`config.mk`:
```
export PLATFORM = ihp-sg13g2
export DESIGN_NAME = alu_arbiter
export DESIGN_NICKNAME = d
export VERILOG_FILES = /design/src/rtl/alu_arbiter.sv
export SDC_FILE = /design/constraint.sdc
export NUM_CORES = 1
export LEC_CHECK = 0
export ABC_AREA = 1
export ABC_CLOCK_PERIOD_IN_PS = 8730
export BUFFER_PORTS_ARGS = -buffer_cell sg13g2_buf_2
export CORE_MARGIN = 20
export CORE_UTILIZATION = 30
export DETAILED_ROUTE_END_ITERATION = 10
export MAX_ROUTING_LAYER = Metal4
export PLACE_DENSITY_LB_ADDON = 0.12
export SYNTH_ARGS = -nofsm -noshare
export SYNTH_HDL_FRONTEND = slang
export SYNTH_SLANG_ARGS = --single-unit
```
`constraint.sdc`:
```
create_clock -name clk -period 8.73 [get_ports clk]
set_clock_uncertainty 0.2 [all_clocks]
set_input_delay 0.4365 -clock clk [delete_from_list [all_inputs] [get_ports clk]]
set_output_delay 0.4365 -clock clk [all_outputs]
set_load 0.01 [all_outputs]
```
`src/rtl/alu_arbiter.sv`:
```
// Two-port arbiter in front of a shared combinational ALU: one issue register, one response buffer per port.
// Define ALU_ARB_FIXED_PRIO_EN to give port 0 fixed priority; round-robin otherwise.
module alu_arbiter #(
   parameter int TAG_W = 4,
   parameter int OP_W  = 6
) (
   input  logic             clk,
   input  logic             rstn,
   input  logic             req0_valid,
   output logic             req0_ready,
   input  logic [OP_W-1:0]  req0_op,
   input  logic [31:0]      req0_rs1,
   input  logic [31:0]      req0_rs2,
   input  logic [31:0]      req0_imm,
   input  logic [TAG_W-1:0] req0_tag,
   input  logic             req1_valid,
   output logic             req1_ready,
   input  logic [OP_W-1:0]  req1_op,
   input  logic [31:0]      req1_rs1,
   input  logic [31:0]      req1_rs2,
   input  logic [31:0]      req1_imm,
   input  logic [TAG_W-1:0] req1_tag,
   output logic [OP_W-1:0]  alu_op,
   output logic [31:0]      alu_rs1,
   output logic [31:0]      alu_rs2,
   output logic [31:0]      alu_imm,
   input  logic [31:0]      alu_result,
   output logic             rsp0_valid,
   input  logic             rsp0_ready,
   output logic [31:0]      rsp0_data,
   output logic [TAG_W-1:0] rsp0_tag,
   output logic             rsp1_valid,
   input  logic             rsp1_ready,
   output logic [31:0]      rsp1_data,
   output logic [TAG_W-1:0] rsp1_tag
);

   logic                       iss_v;
   logic                       iss_src;
   logic [OP_W-1:0]            iss_op;
   logic [31:0]                iss_rs1;
   logic [31:0]                iss_rs2;
   logic [31:0]                iss_imm;
   logic [TAG_W-1:0]           iss_tag;

   logic [1:0]                 rsp_v;
   logic [1:0][31:0]           rsp_d;
   logic [1:0][TAG_W-1:0]      rsp_t;
   logic [1:0]                 rsp_rdy;
   logic [1:0]                 fill;

   logic                       iss_adv;
   logic                       can_acc;
   logic                       gnt_v;
   logic                       gnt;
   logic                       acc;
   logic                       prio;

   assign rsp_rdy = {rsp1_ready, rsp0_ready};

   // The issue register retires only into a free (or simultaneously drained) buffer.
   assign iss_adv = iss_v && (!rsp_v[iss_src] || rsp_rdy[iss_src]);
   assign can_acc = !iss_v || iss_adv;
   assign fill    = {iss_adv && iss_src, iss_adv && !iss_src};

   always_comb begin
      gnt = req1_valid;
      if (req0_valid && req1_valid)
         gnt = prio;
   end

   assign gnt_v = req0_valid || req1_valid;
   assign acc   = can_acc && gnt_v;

   // Readies are masked during reset because an empty issue register would otherwise admit.
   assign req0_ready = acc && !gnt && !rstn;
   assign req1_ready = acc &&  gnt && !rstn;

`ifdef ALU_ARB_FIXED_PRIO_EN
   assign prio = 1'b0;
`else
   always_ff @(posedge clk or posedge rstn) begin
      if (rstn)
         prio <= 1'b0;
      else if (acc)
         prio <= !gnt;
   end
`endif

   always_ff @(posedge clk or posedge rstn) begin
      if (rstn) begin
         iss_v   <= 1'b0;
         iss_src <= 1'b0;
         iss_op  <= '0;
         iss_rs1 <= '0;
         iss_rs2 <= '0;
         iss_imm <= '0;
         iss_tag <= '0;
      end else if (acc) begin
         iss_v   <= 1'b1;
         iss_src <= gnt;
         iss_op  <= gnt ? req1_op  : req0_op;
         iss_rs1 <= gnt ? req1_rs1 : req0_rs1;
         iss_rs2 <= gnt ? req1_rs2 : req0_rs2;
         iss_imm <= gnt ? req1_imm : req0_imm;
         iss_tag <= gnt ? req1_tag : req0_tag;
      end else if (iss_adv) begin
         iss_v   <= 1'b0;
      end
   end

   for (genvar g = 0; g < 2; g++) begin : g_rsp
      always_ff @(posedge clk or posedge rstn) begin
         if (rstn) begin
            rsp_v[g] <= 1'b0;
            rsp_d[g] <= '0;
            rsp_t[g] <= '0;
         end else if (fill[g]) begin
            rsp_v[g] <= 1'b1;
            rsp_d[g] <= alu_result;
            rsp_t[g] <= iss_tag;
         end else if (rsp_rdy[g]) begin
            rsp_v[g] <= 1'b0;
         end
      end
   end

   assign alu_op  = iss_v ? iss_op  : '0;
   assign alu_rs1 = iss_v ? iss_rs1 : '0;
   assign alu_rs2 = iss_v ? iss_rs2 : '0;
   assign alu_imm = iss_v ? iss_imm : '0;

   assign rsp0_valid = rsp_v[0];
   assign rsp0_data  = rsp_d[0];
   assign rsp0_tag   = rsp_t[0];
   assign rsp1_valid = rsp_v[1];
   assign rsp1_data  = rsp_d[1];
   assign rsp1_tag   = rsp_t[1];

endmodule

```
==> results_dict.tcl, run 1 <==
set metrics [dict create \
    outcome "finished with violations" \
    violations "max-fanout violations" \
    slew_violations 0 \
    post-dp-hpwl_um 44010 \
    hold_slack_ns 0.05509 \
    initial_utilization_pct 30.70 \
    die-width_um 287.4 \
    yosysSeqAreaShare_pct 48.83 \
    drt-pass1-iter-count 4 \
    cts_tree "done" \
    post_cts_resized 0 \
    critical_path.slowest_cell "dlygate4sd3_1" \
    grt_overflow 0 \
    remaining_drc_errors 0 \
    path_class "input pin to flip-flop" \
    drive_above_1_share_pct 27.94 \
    path_cells "dlygate4sd3_1 > buf_2 > nor2_2 > nand2_2 > a21oi_2 > nor2_2 > buf_1 > buf_1 > buf_1 > buf_1 > buf_1 > buf_1 > nand2_1 > nand2_1" \
    die_h_um 287.4 \
    yosys_warnings 1 \
    syn2layout_area_growth_pct 28.57 \
    final.setup.tns_ns 0 \
    cts_buffer_depth 3 \
    relSlewSlack_pct 90.09 \
    regArea_um2 8965 \
    grt_pass1_vias 10930 \
    path_delay_family "buffers and inverters" \
    synthDistinctLibCells 17 \
    wl_per_cell_um 27.88 \
    fin_area_um2 23600 \
    numClockSinks 183 \
    die-area_um2 82580 \
    power.leakage_nw 2367 \
    clockRootBuffer "buf_8" \
    synth_area_per_cell_um2 13.80 \
    synth_nets 1580 \
    worstPathRequired_ns 8.78 \
    clk_pin_slew_ns 0.03 \
    fill_cells 4005 \
    num_io_pins 428 \
    max_slew.worst_pin.slew_ns 0.2486 \
    n_antenna_cell 0 \
    fin_cells 1879 \
    grt_first_pass_wirelength_um 77030 \
    ant_nets 0 \
    dp.cells 1820 \
    setup_ws_ns 6.336 \
    drv_fanout 1 \
    clockPowerShare_pct 24.1 \
    grt_max_degree 17 \
    port_buffers 427 \
    worstPathArrival_ns 2.45 \
    synth-seq-cells 183 \
    via_per_inst 5.225 \
    fin_util_pct 39.47 \
    critPathBufInv 8 \
    ir_worst_vdd_uv 3272 \
    path_max_fanout 8 \
    timing.rr.start "prio$_DFFE_PP0P_" \
    clk_latency_ns 0.37 \
    crit_path_start_kind "input pin" \
    grt_use_total_pct 11.26 \
    setup-violations-final 0 \
    multi_input_area_um2 7122 \
    place_area_um2 22030 \
    tap_cells 0 \
    core-area_um2 59800 \
    critPathMostFrequentCell "buf_1" \
    row_count 64 \
    fin_crit_sh_pct 27.43 \
    power_frac_seq_pct 49.6 \
    min_from "alu_result[24]" \
    gp_congestion 0.7462 \
    p_sw_share_pct 27.26 \
    total_power_mw 3.427 \
    antenna_found_initial 0 \
    p_sw_mw 0.9341 \
    hp-class "input pin to flip-flop" \
    p_per_area_nw_per_um2 145.2 \
    hold_viol_final 0 \
    cp-end-kind "flip-flop" \
    drv_cap 0 \
    drt-initial-drc-count 374 \
    intPower_mw 2.490 \
    post-route-min-period_ns 2.394 \
    rsz0062_at_grt "false" \
    startpoint "rsp0_ready" \
    vias 9817 \
    syn-cell-area_um2 18360 \
    place_ws_ns 6.238 \
    htreeDepth 5 \
    max_stage_delay_ns 0.38 \
    fmax_ghz 0.4177 \
    cts_buffers 49 \
    combPwrFrac_pct 26.4 \
    layout.nets 2122 \
    syn_inst 1330 \
    totalWireLength_um 52380 \
]
==> worst paths after layout <==
check,end,slack [ns],depth (start not counted)
max in group asynchronous,iss_rs2[17]$_DFFE_PP0P_,6.76,8
min in group asynchronous,iss_imm[12]$_DFFE_PP0P_,0.19,2
worst max register to register,iss_imm[5]$_DFFE_PP0P_,6.60,13
worst min-delay path,rsp0_data[24]$_DFFE_PP0P_,0.06,3
worst max-delay path,iss_rs2[27]$_DFFE_PP0P_,6.34,14
worst min register to register,iss_rs2[1]$_DFFE_PP0P_,0.09,2
==> logic make-up (layout without fill, tap and decap cells) <==
kind of cell / after synthesis / in the layout / synth area share (%)
AND/OR/NAND/NOR: 678 / 678 / 28.60
buffers and inverters: 264 / 813 / 12.37
AO/OA/AOI/OAI: 205 / 205 / 10.19
flip-flops: 183 / 183 / 48.83
==> cell usage in the layout (no fill, tap or decap) <==
cell,n
a21oi_2,2
and2_1,1
buf_1,161
buf_16,16
buf_2,427
buf_8,33
dfrbpq_1,183
dlygate4sd3_1,1
inv_1,174
inv_2,1
nand2_1,540
nand2_2,43
nand2b_1,3
nand3_1,86
nor2_1,2
nor2_2,3
o21ai_1,203
==> metal layers <==
layer,part of all wire [%],wire (um),vias up,global-route usage (%)
Metal1,-,-,5330,-
Metal2,50,26030,4420,18.52
Metal3,49,25420,67,14.32
Metal4,1.8,929,0,0.1517
Metal5,0,0,-,-
==> power groups by stage <==
stage | clock network, mW | registers (mW) | logic [mW]
after floorplan | 0 | 1.72 | 0.514
after global placement | 0 | 1.71 | 0.921
after detailed placement | 0 | 1.71 | 0.923
after CTS | 0.840 | 1.70 | 0.927
after global routing | 0.872 | 1.73 | 1.02
final | 0.824 | 1.70 | 0.904
==> area by class of cell <==
type                       instances  share of cell area [%]
clock buffer                      49                   6.373
clock inverter                     9                  0.2075
inverter                         166                   3.836
multi-input combinational        883                   30.17
sequential                       183                   37.98
timing repair buffer             589                   21.43
==> synth_stat cells <==
library cell    n  share of area (%)
a21oi_2         2               0.16
and2_1          1              0.049
buf_1          21               0.83
buf_16          2               0.49
buf_2          27                1.3
buf_4          28                2.2
buf_8          20                2.6
dfrbpq_1      183                 49
inv_1         165                4.9
inv_2           1              0.040
nand2_1       540                 21
nand2_2        43                2.5
nand2b_1        3               0.15
nand3_1        86                4.2
nor2_1          2              0.079
nor2_2          3               0.18
o21ai_1       203                 10
==> flip-flops by register name, summed over array words and instances (netlist names) <==
| register | flops |
|---|---|
| rsp0_tag | 4 |
| rsp0_data | 32 |
| rsp1_valid | 1 |
| rsp1_tag | 4 |
| iss_v | 1 |
| iss_tag | 4 |
| iss_imm | 32 |
| iss_src | 1 |
| iss_rs2 | 32 |
| prio | 1 |
| iss_rs1 | 32 |
| rsp1_data | 32 |
| iss_op | 6 |
| rsp0_valid | 1 |
==> worst register-to-register path, stage by stage (launching register included) <==
cell,delay [ns]
dfrbpq_1,0.17
inv_1,0.04
nand2_2,0.12
nand2_2,0.13
buf_1,0.19
buf_1,0.22
buf_1,0.19
buf_1,0.18
buf_1,0.16
buf_1,0.19
nand2_1,0.08
nand2_1,0.05
nand2_2,0.06
nand2_2,0.04
==> what timing repair did <==
item	CTS	global route
setup buffers	0	0
hold endpoints to repair	1	0
hold buffers	1	0
Power figures use the tool's default switching activity.
==> inputs of run 2 (changes only) <==
--- a/config.mk
+++ b/config.mk
@@ -6,7 +6,7 @@
 export NUM_CORES = 1
 export LEC_CHECK = 0
 export ABC_AREA = 1
-export ABC_CLOCK_PERIOD_IN_PS = 8730
+export ABC_CLOCK_PERIOD_IN_PS = 2300
 export BUFFER_PORTS_ARGS = -buffer_cell sg13g2_buf_2
 export CORE_MARGIN = 20
 export CORE_UTILIZATION = 30
==> constraint.sdc (replaced) <==
create_clock -name clk -period 2.3 [get_ports clk]
set_clock_uncertainty 0.2 [all_clocks]
set_input_delay 0.115 -clock clk [delete_from_list [all_inputs] [get_ports clk]]
set_output_delay 0.115 -clock clk [all_outputs]
set_load 0.01 [all_outputs]
==> run 2 against run 1 <==
Critical path type is now flip-flop to flip-flop. Design area rose by 18%. Wire length up 6.6%. Worst setup slack worse by 6.1 ns. Count of clock-buffer cells in the layout unchanged. Cell count grew 14%. Largest power group unchanged. Sequential power increased to 3.8 times the previous value. The flow still finishes with violations (max-fanout violations). Sequential share of layout area decreased by 5.8 points. Global-route usage up 0.70 points. Critical path depth is 2 lower.
==> results_dict.tcl, run 2 (synthesis gave the netlist of run 1 again) <==
set metrics [dict create \
    die_h_um 287.4 \
    outcome "finished with violations" \
    htreeDepth 5 \
    drv_fanout 1 \
    tap_cells 0 \
    relSlewSlack_pct 86.34 \
    cp-end-kind "flip-flop" \
    path_max_fanout 6 \
    cts_buffers 49 \
    port_buffers 427 \
    die-width_um 287.4 \
    core-area_um2 59800 \
    power.leakage_nw 2193 \
    clockRootBuffer "buf_8" \
    numClockSinks 183 \
    path_delay_family "buffers and inverters" \
    p_per_area_nw_per_um2 487.2 \
    wl_metal3_um 26680 \
    fmax_ghz 0.4761 \
    hold_viol_final 0 \
    critical_path.slowest_cell "dlygate4sd3_1" \
    wl_per_cell_um 26.05 \
    max_slew.worst_pin.slew_ns 0.3426 \
    post-dp-hpwl_um 43860 \
    initial_utilization_pct 30.70 \
    die-area_um2 82580 \
    row_count 64 \
    gp_congestion 0.7475 \
    path_class "flip-flop to flip-flop" \
    post_cts_resized 0 \
    worstPathRequired_ns 2.36 \
    clk_pin_slew_ns 0.03 \
    num_io_pins 428 \
    critPathMostFrequentCell "nand2_1" \
    totalWireLength_um 55830 \
    antenna_found_initial 0 \
    max_stage_delay_ns 0.38 \
    clk_latency_ns 0.37 \
    final.setup.tns_ns 0 \
    place_ws_ns 0.5949 \
    drt-pass1-iter-count 5 \
    setup-violations-final 0 \
    grt_overflow 0 \
    fin_crit_sh_pct 91.32 \
    mostFrequentLayoutCell "nand2_1" \
    post-route-min-period_ns 2.100 \
    dr_wl_metal4_um 855 \
    hp-class "input pin to flip-flop" \
    drt-initial-drc-count 513 \
    wl_metal2_um 28300 \
    slew_violations 0 \
    cts_tree "done" \
    cts_buffer_depth 3 \
    remaining_drc_errors 0 \
    crit_path_start_kind "flip-flop" \
    grt_use_total_pct 11.96 \
    critPathBufInv 6 \
    grt_first_pass_wirelength_um 82910 \
    grt_pass1_vias 11990 \
    via_per_inst 5.114 \
    syn2layout_area_growth_pct 51.78 \
    rsz0062_at_grt "false" \
    drv_cap 0 \
    setup_ws_ns 0.1997 \
    layout.nets 2386 \
    path_cells "inv_1 > nand2_2 > nand2_2 > buf_8 > buf_1 > buf_1 > nand2_1 > nand2_1 > dlygate4sd3_1 > nand2_1 > dlygate4sd3_1 > nand2_1" \
    n_antenna_cell 0 \
    ant_nets 0 \
    mostFrequentLayoutCells "nand2_1, buf_2, dlygate4sd3_1, o21ai_1, dfrbpq_1" \
    worstPathArrival_ns 2.16 \
    ir_worst_vdd_uv 11560 \
    violations "max-fanout violations" \
    drive_above_1_share_pct 25.06 \
    vias 10960 \
    grt_max_degree 17 \
]
## run 2: cell count changes in the layout (fill, tap and decap cells not counted)
cell,delta
buf_1,+3
buf_2,+6
buf_4,+2
buf_8,+3
dlygate4sd3_1,+250
inv_1,-1
inv_2,+1
## run 2: cell type report
type / count / area [um^2]
Sequential cell: 183 / 8965
Timing Repair Buffer: 853 / 9317
Clock inverter: 9 / 48.99
Fill cell: 3725 / 31940
Multi-Input combinational cell: 883 / 7122
Clock buffer: 49 / 1504
Inverter: 166 / 907.2
## run 2: worst paths after layout
path,start,endpoint,slack (ns),cells after the start
max in group asynchronous,rstn,rsp1_data[7]$_DFFE_PP0P_,0.96,6
min in group asynchronous,rstn,iss_imm[8]$_DFFE_PP0P_,0.20,3
setup reg to reg,prio$_DFFE_PP0P_,iss_imm[31]$_DFFE_PP0P_,0.20,12
hold / removal,req0_valid,iss_rs2[3]$_DFFE_PP0P_,0.05,5
hold reg to reg,rsp0_data[12]$_DFFE_PP0P_,rsp0_data[12]$_DFFE_PP0P_,0.09,2
setup / recovery,prio$_DFFE_PP0P_,iss_imm[31]$_DFFE_PP0P_,0.20,12
## run 2: where the power goes
part           internal (mW)  total [mW]  switching [mW]
clock network           2.08        3.13            1.06
logic                   1.85        4.00            2.15
registers               6.00        6.44           0.446
total                   9.92        13.6            3.65
## run 2: what timing repair did
| action | CTS | global route |
|---|---|---|
| setup endpoints to repair | 0 | 3 |
| setup buffers | 0 | 3 |
| hold endpoints to repair | 176 | 0 |
| hold buffers | 251 | 0 |
## run 2: stage by stage
step / hold slack [ns] / utilization, % / power (mW) / std cells / instance area [um^2]
2_1_floorplan: -0.003734 / - / 8.438 / 1330 / 18360
3_3_place_gp: 0.07829 / 37.05 / 10.04 / 1831 / 22160
3_5_place_dp: 0.08075 / 37.05 / 10.04 / 1831 / 22160
4_1_cts: 0.02726 / 46.50 / 13.69 / 2140 / 27810
5_1_grt: 0.05579 / 46.59 / 14.34 / 2143 / 27860
6_report: 0.04790 / 46.59 / 13.58 / 2143 / 27860
## run 2: tightest hold or removal path, delay by kind of cell
family / cells / cell delay [ns]
AO/OA/AOI/OAI: 1 / 0.12
buffers and inverters: 2 / 0.23
AND/OR/NAND/NOR: 2 / 0.12
## run 2: layer usage
metal,vias up,part of all wire (%),GRT usage (%)
Metal1,5851,-,-
Metal2,4957,51,19.96
Metal3,152,48,14.99
Metal4,0,1.5,0.1569
Metal5,-,0,-
==> inputs of run 3 (changes only) <==
--- a/config.mk
+++ b/config.mk
@@ -7,10 +7,10 @@
 export LEC_CHECK = 0
 export ABC_AREA = 1
 export ABC_CLOCK_PERIOD_IN_PS = 2300
-export BUFFER_PORTS_ARGS = -buffer_cell sg13g2_buf_2
 export CORE_MARGIN = 20
 export CORE_UTILIZATION = 30
 export DETAILED_ROUTE_END_ITERATION = 10
+export DONT_BUFFER_PORTS = 1
 export MAX_ROUTING_LAYER = Metal4
 export PLACE_DENSITY_LB_ADDON = 0.12
 export SYNTH_ARGS = -nofsm -noshare
==> run 3 against run 2 <==
The run still ends with max-fanout violations unresolved. Non-clock buffer count is 409 lower. Count of clock-buffer cells in the layout did not move. Register-to-register slack got worse by 0.03 ns. Sequential cell count is the same. Global-route usage is 0.55 points lower. First-iteration DRC count decreased by 18%. Total power down 5.1%. Worst hold slack got worse by 0.033 ns. Critical path depth shrank 1. Largest power group unchanged.
==> results_dict.tcl, run 3 (synthesis gave the netlist of run 1 again) <==
set metrics [dict create \
    mostFrequentLayoutCells "nand2_1, dlygate4sd3_1, o21ai_1, dfrbpq_1, inv_1" \
    violations "max-fanout violations" \
    outcome "finished with violations" \
    setup_ws_ns 0.1708 \
    path_class "flip-flop to flip-flop" \
    mostFrequentLayoutCell "nand2_1" \
    vias 9740 \
    syn2layout_area_growth_pct 32.62 \
    min_from "req1_valid" \
    row_count 64 \
    grt_use_total_pct 11.41 \
    post-dp-hpwl_um 41370 \
    die_h_um 287.4 \
    cp-end-kind "flip-flop" \
    cts_tree "done" \
    grt_overflow 0 \
    grt_first_pass_wirelength_um 77710 \
    num_io_pins 428 \
    final.setup.tns_ns 0 \
    totalWireLength_um 53400 \
    die-area_um2 82580 \
    critical_path.slowest_cell "dlygate4sd3_1" \
    p_per_area_nw_per_um2 529.0 \
    power.leakage_nw 2381 \
    core-area_um2 59800 \
    worstPathRequired_ns 2.36 \
    numClockSinks 183 \
    post-route-min-period_ns 2.129 \
    hold_slack_ns 0.01460 \
    max_slew.worst_pin.slew_ns 0.2573 \
    crit_path_start_kind "flip-flop" \
    drv_fanout 1 \
    total_power_mw 12.88 \
    max_stage_delay_ns 0.38 \
    tap_cells 0 \
    critPathMostFrequentCell "buf_1" \
    wl_per_cell_um 30.79 \
    worst_hold_path.endpoint "iss_rs1[25]$_DFFE_PP0P_" \
    slew_violations 0 \
    die-width_um 287.4 \
    clockRootBuffer "buf_8" \
    grt_max_degree 87 \
    antenna_found_initial 0 \
    cts_buffer_depth 3 \
    reg2regPathDepth 11 \
    path_max_fanout 8 \
    grt_pass1_vias 10490 \
    initial_utilization_pct 30.70 \
    fin_crit_sh_pct 92.57 \
    ir_worst_vdd_uv 5464 \
    hold_viol_final 0 \
    drt-pass1-iter-count 4 \
    clk_latency_ns 0.38 \
    port_buffers 0 \
    htreeDepth 5 \
    r2r_end "iss_tag[1]$_DFFE_PP0P_" \
    ant_nets 0 \
    cts_buffers 49 \
    rsz0062_at_grt "false" \
    path_cells "inv_1 > nand2_2 > buf_1 > buf_1 > buf_1 > buf_1 > nand3_1 > nand2_1 > dlygate4sd3_1 > nand2_2 > nand2_2" \
    layout.nets 1977 \
    drive_above_1_share_pct 6.574 \
    ff2ff_setup_slack_ns 0.17 \
    n_antenna_cell 0 \
    place_ws_ns 0.5183 \
    remaining_drc_errors 0 \
    whs_path_depth 4 \
    worstPathArrival_ns 2.19 \
    hp-class "input pin to flip-flop" \
    clk_pin_slew_ns 0.03 \
    gp_congestion 0.7460 \
    drt-initial-drc-count 421 \
    fmax_ghz 0.4697 \
    setup-violations-final 0 \
    relSlewSlack_pct 89.74 \
    timing.rr.start "prio$_DFFE_PP0P_" \
    via_per_inst 5.617 \
    drv_cap 0 \
]
## run 3: routing by layer
layer	share of wire [%]	vias to the layer above	wire [um]	global-route usage, %
Metal5	0	-	0	-
Metal4	2.1	0	1135	0.03662
Metal3	49	174	26000	14.45
Metal2	49	4535	26260	18.96
Metal1	-	5031	-	-
## run 3: metrics by stage
step	util (%)	instances	cell area, um^2
after floorplan	-	1330	18360
after global placement	30.43	1395	18200
after detailed placement	30.43	1395	18200
after CTS	40.67	1733	24320
after global routing	40.71	1734	24350
final	40.71	1734	24350
## run 3: worst max path at each step
| stage | slack [ns] | startpoint | endpoint |
|---|---|---|---|
| after global routing | 0.009 | iss_v$_DFFE_PP0P_ | alu_rs2[27] |
| after detailed placement | 0.52 | prio$_DFFE_PP0P_ | iss_tag[0]$_DFFE_PP0P_ |
| after CTS | 0.02 | prio$_DFFE_PP0P_ | iss_rs2[1]$_DFFE_PP0P_ |
| after floorplan | 0.20 | rstn | iss_imm[0]$_DFFE_PP0P_ |
| final | 0.17 | prio$_DFFE_PP0P_ | iss_tag[1]$_DFFE_PP0P_ |
| after global placement | 0.53 | prio$_DFFE_PP0P_ | iss_imm[4]$_DFFE_PP0P_ |
## run 3: timing repair
| action | in CTS | in global routing |
|---|---|---|
| gates resized for setup | 0 | 9 |
| hold buffers | 280 | 0 |
| setup buffers | 0 | 1 |
| endpoints found under the hold margin | 190 | 0 |
| setup endpoints to repair | 0 | 8 |
## run 3: worst max-delay path, delay by kind of cell, from the launching register on
| kind | cells | cell delay (ns) |
|---|---|---|
| flip-flops | 1 | 0.18 |
| AND/OR/NAND/NOR | 5 | 0.33 |
| buffers and inverters | 6 | 1.29 |
## run 3: area by class of cell
type | count | area, um^2
Clock buffer | 49 | 1504
Clock inverter | 9 | 48.99
Fill cell | 3812 | 35460
Inverter | 166 | 907.2
Multi-Input combinational cell | 883 | 7122
Sequential cell | 183 | 8965
Timing Repair Buffer | 444 | 5801
## run 3: power breakdown
part           switching, mW  internal [mW]
Sequential             0.715           6.00
Combinational           1.70           1.29
Clock                   1.08           2.08
Total                   3.50           9.37
